**src/rtl/jtag_scan_sequencer.sv**
```systemverilog
// JTAG scan sequencer: walks a TAP through Test-Logic-Reset, IR/DR scans and returns captured TDO.
// Build option JTAG_SEQ_RUNTEST_EN adds cmd_idle, extra Run-Test/Idle cycles before each response.
module jtag_scan_sequencer #(
    parameter int MAX_LEN = 64,
    parameter int LEN_W   = 7
) (
    input  logic               TCK,
    input  logic               Reset,
    input  logic               cmd_valid,
    output logic               cmd_ready,
    input  logic               cmd_ir,
    input  logic [LEN_W-1:0]   cmd_len,
    input  logic [MAX_LEN-1:0] cmd_data,
`ifdef JTAG_SEQ_RUNTEST_EN
    input  logic [7:0]         cmd_idle,
`endif
    output logic               rsp_valid,
    input  logic               rsp_ready,
    output logic [MAX_LEN-1:0] rsp_data,
    output logic               rsp_err,
    output logic               TMS,
    output logic               TDI,
    input  logic               TDO
);

    typedef enum logic [3:0] {
        TLR_SEQ, IDLE, SEL_DR, SEL_IR, CAPTURE, SHIFT, EXIT1, UPDATE, RESP
    } state_t;

    state_t             state_q;
    logic [LEN_W-1:0]   cnt_q;
    logic [LEN_W-1:0]   len_q;
    logic               ir_q;
    logic               cap2_q;
    logic [MAX_LEN-1:0] data_q;
    logic [MAX_LEN-1:0] rsp_data_q;
    logic               rsp_err_q;
    logic               rsp_valid_q;
    logic               ready_q;
    logic               tms_q, tms_d;
    logic               tdi_q, tdi_d;
    logic               tdo_bit;
    logic               last_shift;
    logic               bad_len;
`ifdef JTAG_SEQ_RUNTEST_EN
    logic [7:0]         idle_q, idle_cnt_q;
`endif

    // A floating TDO reads as 0.
    assign tdo_bit    = (TDO === 1'b1);
    assign last_shift = (cnt_q == len_q - LEN_W'(1));
    assign bad_len    = (cmd_len == '0) || (cmd_len > LEN_W'(MAX_LEN));

    always_ff @(posedge TCK or posedge Reset) begin
        if (Reset) begin
            state_q     <= TLR_SEQ;
            cnt_q       <= '0;
            len_q       <= '0;
            ir_q        <= 1'b0;
            cap2_q      <= 1'b0;
            data_q      <= '0;
            rsp_data_q  <= '0;
            rsp_err_q   <= 1'b0;
            rsp_valid_q <= 1'b0;
            ready_q     <= 1'b0;
`ifdef JTAG_SEQ_RUNTEST_EN
            idle_q      <= '0;
            idle_cnt_q  <= '0;
`endif
        end else begin
            case (state_q)
                TLR_SEQ: begin
                    if (cnt_q == LEN_W'(5)) begin
                        cnt_q   <= '0;
                        ready_q <= 1'b1;
                        state_q <= IDLE;
                    end else begin
                        cnt_q <= cnt_q + LEN_W'(1);
                    end
                end
                IDLE: begin
                    if (cmd_valid && ready_q) begin
                        ready_q    <= 1'b0;
                        len_q      <= cmd_len;
                        ir_q       <= cmd_ir;
                        data_q     <= cmd_data;
                        rsp_data_q <= '0;
                        cnt_q      <= '0;
                        cap2_q     <= 1'b0;
`ifdef JTAG_SEQ_RUNTEST_EN
                        idle_q     <= cmd_idle;
                        idle_cnt_q <= '0;
`endif
                        if (bad_len) begin
                            rsp_err_q   <= 1'b1;
                            rsp_valid_q <= 1'b1;
                            state_q     <= RESP;
                        end else begin
                            rsp_err_q <= 1'b0;
                            state_q   <= SEL_DR;
                        end
                    end
                end
                SEL_DR:  state_q <= ir_q ? SEL_IR : CAPTURE;
                SEL_IR:  state_q <= CAPTURE;
                // Two TMS=0 cycles: Select->Capture, then Capture->Shift.
                CAPTURE: begin
                    cap2_q <= ~cap2_q;
                    if (cap2_q) state_q <= SHIFT;
                end
                SHIFT: begin
                    rsp_data_q <= rsp_data_q | ({{(MAX_LEN-1){1'b0}}, tdo_bit} << cnt_q);
                    data_q     <= data_q >> 1;
                    if (last_shift) begin
                        cnt_q   <= '0;
                        state_q <= EXIT1;
                    end else begin
                        cnt_q <= cnt_q + LEN_W'(1);
                    end
                end
                EXIT1:   state_q <= UPDATE;
                UPDATE: begin
`ifdef JTAG_SEQ_RUNTEST_EN
                    if (idle_cnt_q != idle_q) begin
                        idle_cnt_q <= idle_cnt_q + 8'd1;
                    end else begin
                        rsp_valid_q <= 1'b1;
                        state_q     <= RESP;
                    end
`else
                    rsp_valid_q <= 1'b1;
                    state_q     <= RESP;
`endif
                end
                RESP: begin
                    if (rsp_ready) begin
                        rsp_valid_q <= 1'b0;
                        ready_q     <= 1'b1;
                        state_q     <= IDLE;
                    end
                end
                default: state_q <= TLR_SEQ;
            endcase
        end
    end

    always_comb begin
        tms_d = 1'b0;
        tdi_d = 1'b0;
        case (state_q)
            TLR_SEQ: tms_d = (cnt_q != LEN_W'(5));
            SEL_DR:  tms_d = 1'b1;
            SEL_IR:  tms_d = 1'b1;
            SHIFT: begin
                tms_d = last_shift;
                tdi_d = data_q[0];
            end
            EXIT1:   tms_d = 1'b1;
            default: tms_d = 1'b0;
        endcase
    end

    // TAP samples on the rising edge, so launch TMS/TDI half a cycle earlier.
    always_ff @(negedge TCK or posedge Reset) begin
        if (Reset) begin
            tms_q <= 1'b1;
            tdi_q <= 1'b0;
        end else begin
            tms_q <= tms_d;
            tdi_q <= tdi_d;
        end
    end

    assign TMS       = tms_q;
    assign TDI       = tdi_q;
    assign cmd_ready = ready_q;
    assign rsp_valid = rsp_valid_q;
    assign rsp_data  = rsp_data_q;
    assign rsp_err   = rsp_err_q;

endmodule

```
**config.mk**
```make
export PLATFORM = ihp-sg13g2
export DESIGN_NAME = jtag_scan_sequencer
export DESIGN_NICKNAME = d
export VERILOG_FILES = /design/src/rtl/jtag_scan_sequencer.sv
export SDC_FILE = /design/constraint.sdc
export NUM_CORES = 1
export LEC_CHECK = 0
export ABC_AREA = 1
export BUFFER_PORTS_ARGS = -buffer_cell sg13g2_buf_2
export CORE_ASPECT_RATIO = 0.6
export CORE_UTILIZATION = 45
export DETAILED_ROUTE_END_ITERATION = 10
export PLACE_DENSITY = 0.68
export SYNTH_ARGS = -nofsm -noshare
export SYNTH_HDL_FRONTEND = slang
export SYNTH_SLANG_ARGS = --single-unit
```
**constraint.sdc**
```tcl
create_clock -name TCK -period 3.2 [get_ports TCK]
set_input_delay 0.16 -clock TCK [delete_from_list [all_inputs] [get_ports TCK]]
set_output_delay 0.16 -clock TCK [all_outputs]
set_load 0.005 [all_outputs]
```
Word-level counts from Yosys, hierarchy flattened:

Index checks and enable logic that the tools add are counted.

* bits in registers: 153
* latch bits: 0
* bits in writable memories: 0
* bits in read-only memories: 0
* input bits: 77
* output and inout bits: 69
* logic and storage cells: 81
* memories kept: 0

* $add $sub $neg: 2
* multipliers: 0
* divide/modulo/power cells: 0
* magnitude comparators: 1
* eq/ne operators: 18
* shift-type cells: 1
* multiplexer cells: 28
* bitwise gates (word level): 2
* reductions and logical operators: 17

Operators with widths (count)
* 64-bit case mux with 2 select lines: 2
* 64-bit 2-to-1 mux: 2
* 64-bit bitwise OR: 1
* 1-bit by 7-bit left shift with 64-bit output: 1
* 4-bit case mux with 9 select lines: 1
* 4-bit 2-to-1 mux: 6
* 7-bit 2-to-1 mux: 3
* 7-bit case mux with 3 select lines: 1
* 4-bit by 3-bit equality test with 1-bit output (second input constant): 4
* 2-bit != test (second input constant): 6
* 1-bit case mux with 3 select lines: 3
* 3-bit nonzero test: 3
* 4-bit by 2-bit equality test with 1-bit output (second input constant): 2
* 1-bit 2-to-1 mux: 8
* 2-bit AND reduction: 4
* 4-bit AND reduction: 2
* 7-bit by 1-bit adder with 7-bit output (second input constant): 1
* 7-bit by 3-bit equality test with 1-bit output (second input constant): 1
* 7-bit equality test: 1
* 7-bit > comparator (second input constant): 1
* 7-bit zero test: 1
* 7-bit by 3-bit != test with 1-bit output (second input constant): 1
* 7-bit by 1-bit subtractor with 7-bit output (second input constant): 1
* 5-bit AND reduction: 1
* other kinds (11): 12

Logic depth before layout (Yosys ltp):

Gate-level depths: netlist (run 1).

* depth after elaboration: 5
* mapped depth: 13

==> results of run 1 <==
cells in the mapped netlist, drive strengths merged:
cell type  instances  share of area
xnor2             10          0.011
a22oi              1        0.00081
nand4              1        0.00081
a21o               2         0.0019
inv               50          0.023
nand2b            61          0.041
nand2            133          0.074
o21ai            143          0.097
dfrbpq           153           0.56
a21oi             71          0.052
nand3b             1        0.00095
nand3             10         0.0068
nor2             114          0.066
mux2               1         0.0014
buf               48          0.036
nor4               3         0.0024
nor2b             15          0.010
and2               2         0.0014
nor3              17          0.012
power breakdown:
group	switching [W]	internal, W
combinational	0.00104	0.000661
sequential	0.000184	0.00340
clock	0.000670	0.00149
per-stage QoR:
step / util / area [sq um] / worst slack, ns / total power [W]
6_report: 0.581 / 16600 / 0.394 / 0.00745
3_5_place_dp: 0.521 / 14900 / 0.392 / 0.00529
3_3_place_gp: 0.521 / 14900 / 0.469 / 0.00525
2_1_floorplan: - / 13400 / 0.565 / 0.00484
5_1_grt: 0.581 / 16600 / 0.296 / 0.00781
4_1_cts: 0.581 / 16600 / 0.390 / 0.00746
critical path, cell delays in order (launching register included):
cell and delay, ns:
dfrbpq_1 0.20, nor2_2 0.11, nand3_1 0.18, nand2_1 0.07, nand2_1 0.11, xnor2_1 0.13
nor2_1 0.07, nand2_1 0.11, nor2_1 0.08, nor3_1 0.05
flip-flops by register name, indices dropped and copies added (netlist names):
| name | cells |
|---|---|
| TDI | 1 |
| rsp_valid | 1 |
| cmd_ready | 1 |
| cnt_q | 7 |
| cap2_q | 1 |
| len_q | 7 |
| state_q | 4 |
| TMS | 1 |
| rsp_data | 64 |
| ir_q | 1 |
| data_q | 64 |
| rsp_err | 1 |
worst max path at each step:
stage                         from   to  slack [ns]
final                     len_q[1]  TMS        0.39
after global routing      len_q[0]  TMS        0.30
after CTS                 len_q[1]  TMS        0.39
after detailed placement  len_q[1]  TMS        0.39
after global placement    len_q[1]  TMS        0.47
after floorplan              Reset  TDI        0.56
what timing repair did:
action | 4_1_cts | 5_1_grt
hold endpoints to repair | 11 | 0
hold buffers | 11 | 0
resized for setup | 0 | 0
setup buffers | 0 | 0
area by class of cell:
cell class              instances  area [sq um]  area share
flip-flops and latches        153          7500       0.452
inverters                      49           308      0.0186
clock inverters                 9          49.0     0.00295
clock buffers                  49          1500      0.0906
multi-input cells             585          5080       0.306
repair buffers                247          2160       0.130
routing by layer:
metal   up-vias  share of wire  routed length, microns  GRT usage
Metal5        -        0.00056                      16          0
Metal1     3362              -                       -          -
Metal4        4          0.016                     444   0.000300
Metal2     2823           0.50                   14100      0.194
Metal3       98           0.49                   13900      0.159
kinds of logic (layout without fill, tap and decap cells):
family / after synthesis / after routing / synth area share
compound gates: 217 / 217 / 0.152
xor+xnor: 10 / 10 / 0.0109
flops: 153 / 153 / 0.561
mux: 1 / 1 / 0.00136
buf+inv: 98 / 354 / 0.0589
simple gates: 357 / 357 / 0.216
==> flow_summary.yaml, run 1 <==
yosys:
  synth.distinct_cells: 29
  avgSynthCellArea_sq_um: 16.0
  yosys_warnings: 1
  synth_fp_nets: 913
  netlist_area_sq_um: 13400
  synth_seq_area_share: 0.561
  ys_ff_latch: 153
  synthCells: 836
detailed_routing:
  first_iter_violations: 270
  routed_wl_microns: 28500
  via_per_inst: 5.76
  wire_per_inst_microns: 26.1
  drtAntennaViolNets: 0
  vias: 6287
  first_pass_iters: 4
  drc: 0
setup_path:
  rr_worst_depth: 9
  cp.arrival_ns: 1.46
  r2r_slack_ns: 0.39
  crit_path_start_kind: "register"
  endpoint_kind: "register"
  worstPathMaxFanout: 4
  reg2reg_from: "len_q[1]"
  r2r-end: "TMS"
  crit_type: "register to register"
  cp.required_ns: 1.85
cts:
  htreeDepth: 5
  clk_latency_ns: 0.38
  cts.reportedPaths.clkPinSlew_ns: 0.03
  cts_inserted_buffers: 49
  cts_buffer_depth: 3
  clock-root-buffer: "buf_8"
  cts_tree: "built"
  cts.sinks: 153
global_route:
  grt_max_degree: 17
  grt_pass1_vias: 6799
  grt-ovfl-total: 0
  antenna_found_initial: 0
  grt_use_total: 0.0876
  grt_pass1_wl_microns: 44500
cells_and_area:
  drive_gt1_frac: 0.218
  area_growth_pct: 24.2
  layout.cells.most_common_list: "153 x dfrbpq_1, 147 x buf_2, 143 x o21ai_1"
  stdcell_count: 1092
  fillCellCount: 1540
  nNetsFinal: 1164
  diodes: 0
  final_common_cell: "dfrbpq_1"
place:
  dp_hpwl_microns: 22300
  place_inst: 1024
  port_buffers: 145
  gp_congestion: 0.485
timing:
  slew_headroom: 0.873
  rsz0062_at_grt: "no"
  drv_fanout: 1
  skew_ns: 0.0227
  maxSlewViolCount: 0
  tns_ns: 0
  setup_viol: 0
  timing.hold.ws_ns: 0.0167
  finalHoldViolCount: 0
  tightest_slew_ns: 0.318
die:
  io_pins: 146
  start_util: 0.468
  dieArea_sq_um: 43400
  num_rows: 34
  die_w_microns: 258
  dieHeight_microns: 169
  num_tap_cells: 0
  coreArea_sq_um: 28600
run_status:
  violations: "max-fanout violations"
  status: "complete, but fails checks"
min_path:
  hold_path.class: "input port to asynchronous set/reset pin"
power_and_ir_drop:
  p_leak_nw: 857
  power.density_nw_per_um2: 449
  peakVddDrop_mv: 17.2
flow_run:
  drv_cap: 0
(Power assumes the default switching activity.)
==> run 2, diff against run 1 <==
CORE_UTILIZATION = 56   (was 45)
CTS_BUF_LIST = sg13g2_buf_4 sg13g2_buf_8 sg13g2_buf_16   (was not set)
PLACE_DENSITY = 0.82   (was 0.68)
==> flow_summary.yaml, run 2 (synthesized netlist as in run 1, its figures left out) <==
run_status:
  status: "complete, but fails checks"
  violations: "max-fanout violations"
setup_path:
  crit_buf_inv: 0
  reg2reg_from: "len_q[1]"
  worstPathMaxFanout: 4
  crit_type: "register to register"
  crit_path_start_kind: "register"
  critPathLaunch: "len_q[1]"
  crit_family: "simple AND/OR/NAND/NOR gates"
  crit_path_cell_trace: "nor2_2 > nand3_1 > nand2_1 > nand2_1 > xnor2_1 > nor2_1 > nand2_1 > nor2_1 > nor3_1"
  endpoint_kind: "register"
  cpMostUsedCell: "nand2_1"
  rr_worst_depth: 9
  cpPeakStageDelay_ns: 0.23
  r2r_slack_ns: 0.31
  r2r-end: "TMS"
  cp.required_ns: 1.87
  cp.arrival_ns: 1.57
  worst_path_max_delay_cell: "nand3_1"
power_and_ir_drop:
  p_leak_nw: 527
  peakVddDrop_mv: 12.3
  power_w: 0.00749
  power.density_nw_per_um2: 438
timing:
  rsz0062_at_grt: "no"
  drv_fanout: 1
  maxSlewViolCount: 0
  slew_headroom: 0.845
  setup_viol: 0
  tns_ns: 0
  skew_ns: 0.0345
  finalHoldViolCount: 0
  tightest_slew_ns: 0.388
cells_and_area:
  diodes: 0
  nNetsFinal: 1193
  layout.cells.most_common_list: "153 x dfrbpq_1, 145 x buf_2, 143 x o21ai_1"
  drive_gt1_frac: 0.210
  seqCellArea_sq_um: 7500
  fillCellCount: 994
  multi_input_area_sq_um: 5080
  area_growth_pct: 27.9
  final_common_cell: "dfrbpq_1"
detailed_routing:
  via_per_inst: 5.97
  drtAntennaViolNets: 0
  vias: 6702
  first_pass_iters: 7
  routed_wl_microns: 30000
  wire_per_inst_microns: 26.8
  drc: 0
  first_iter_violations: 398
global_route:
  grt_use_total: 0.104
  antenna_found_initial: 0
  grt_pass1_wl_microns: 44400
  grt_max_degree: 17
  grt_pass1_vias: 6793
  grt-ovfl-total: 0
die:
  dieHeight_microns: 155
  num_tap_cells: 0
  coreArea_sq_um: 23300
  io_pins: 146
  num_rows: 31
  die_w_microns: 234
  start_util: 0.574
  dieArea_sq_um: 36300
place:
  port_buffers: 145
  gp_congestion: 0.537
  dp_hpwl_microns: 21700
min_path:
  min_from: "cmd_data[40]"
  hold_path.class: "input port to register"
  hold_path_end: "data_q[40]"
  whs_path_depth: 3
cts:
  cts_tree: "built"
  cts.reportedPaths.clkPinSlew_ns: 0.03
  cts.sinks: 153
  htreeDepth: 5
  cts_resized: 0
  cts_inserted_buffers: 49
  clock-root-buffer: "buf_8"
  clk_latency_ns: 0.39
  cts_buffer_depth: 3
flow_run:
  drv_cap: 0
## run 2: cell types whose count changed in the layout (fill, tap and decap cells not counted)
cell           delta
buf_1             -1
buf_2             -2
dlygate4sd3_1    +32
inv_1             +1
## run 2: how the worst max path moves through the flow
stage	endpoint	slack, ns	cells past startpoint
6_report	TMS	0.31	9
5_1_grt	TMS	0.26	9
4_1_cts	TMS	0.31	9
3_5_place_dp	TMS	0.39	9
3_3_place_gp	TMS	0.46	9
2_1_floorplan	TDI	0.56	1
## run 2: area by class of cell
class,instances,share of cell area
Timing Repair Buffer,276,0.155
Inverter,49,0.0180
Clock inverter,10,0.00318
Sequential cell,153,0.438
Multi-Input combinational cell,585,0.297
Clock buffer,49,0.0879
## run 2: what timing repair did
action | CTS | global route
hold buffers | 11 | 32
endpoints found under the hold margin | 11 | 32
setup buffers | 0 | 0
## run 2: worst reg2reg max path, stage by stage, from the launching register on
cell      delay, ns
dfrbpq_1       0.20
nor2_2         0.13
nand3_1        0.23
nand2_1        0.09
nand2_1        0.11
xnor2_1        0.12
nor2_1         0.10
nand2_1        0.11
nor2_1         0.08
nor3_1         0.04
## run 2: where the power goes
part	switching, W	internal, W
clock network	0.000664	0.00149
logic	0.00107	0.000679
registers	0.000189	0.00340
## run 2: per-layer routing
metal / track usage / routed length, microns / vias up
Metal5: 0 / 0 / -
Metal4: 0.00134 / 1040 / 2
Metal3: 0.177 / 13500 / 193
Metal2: 0.245 / 15500 / 3081
Metal1: - / - / 3426
## run 2: through the flow
step | worst slack, ns | util | cell area [sq um] | instances | hold WS [ns]
finish | 0.306 | 0.734 | 17100 | 1122 | 0.0287
global route | 0.256 | 0.734 | 17100 | 1122 | 0.00594
CTS | 0.308 | 0.712 | 16600 | 1090 | 0.0000698
detailed placement | 0.392 | 0.638 | 14800 | 1021 | 0.274
global placement | 0.460 | 0.638 | 14800 | 1021 | 0.271
floorplan | 0.565 | - | 13400 | 836 | 0.241
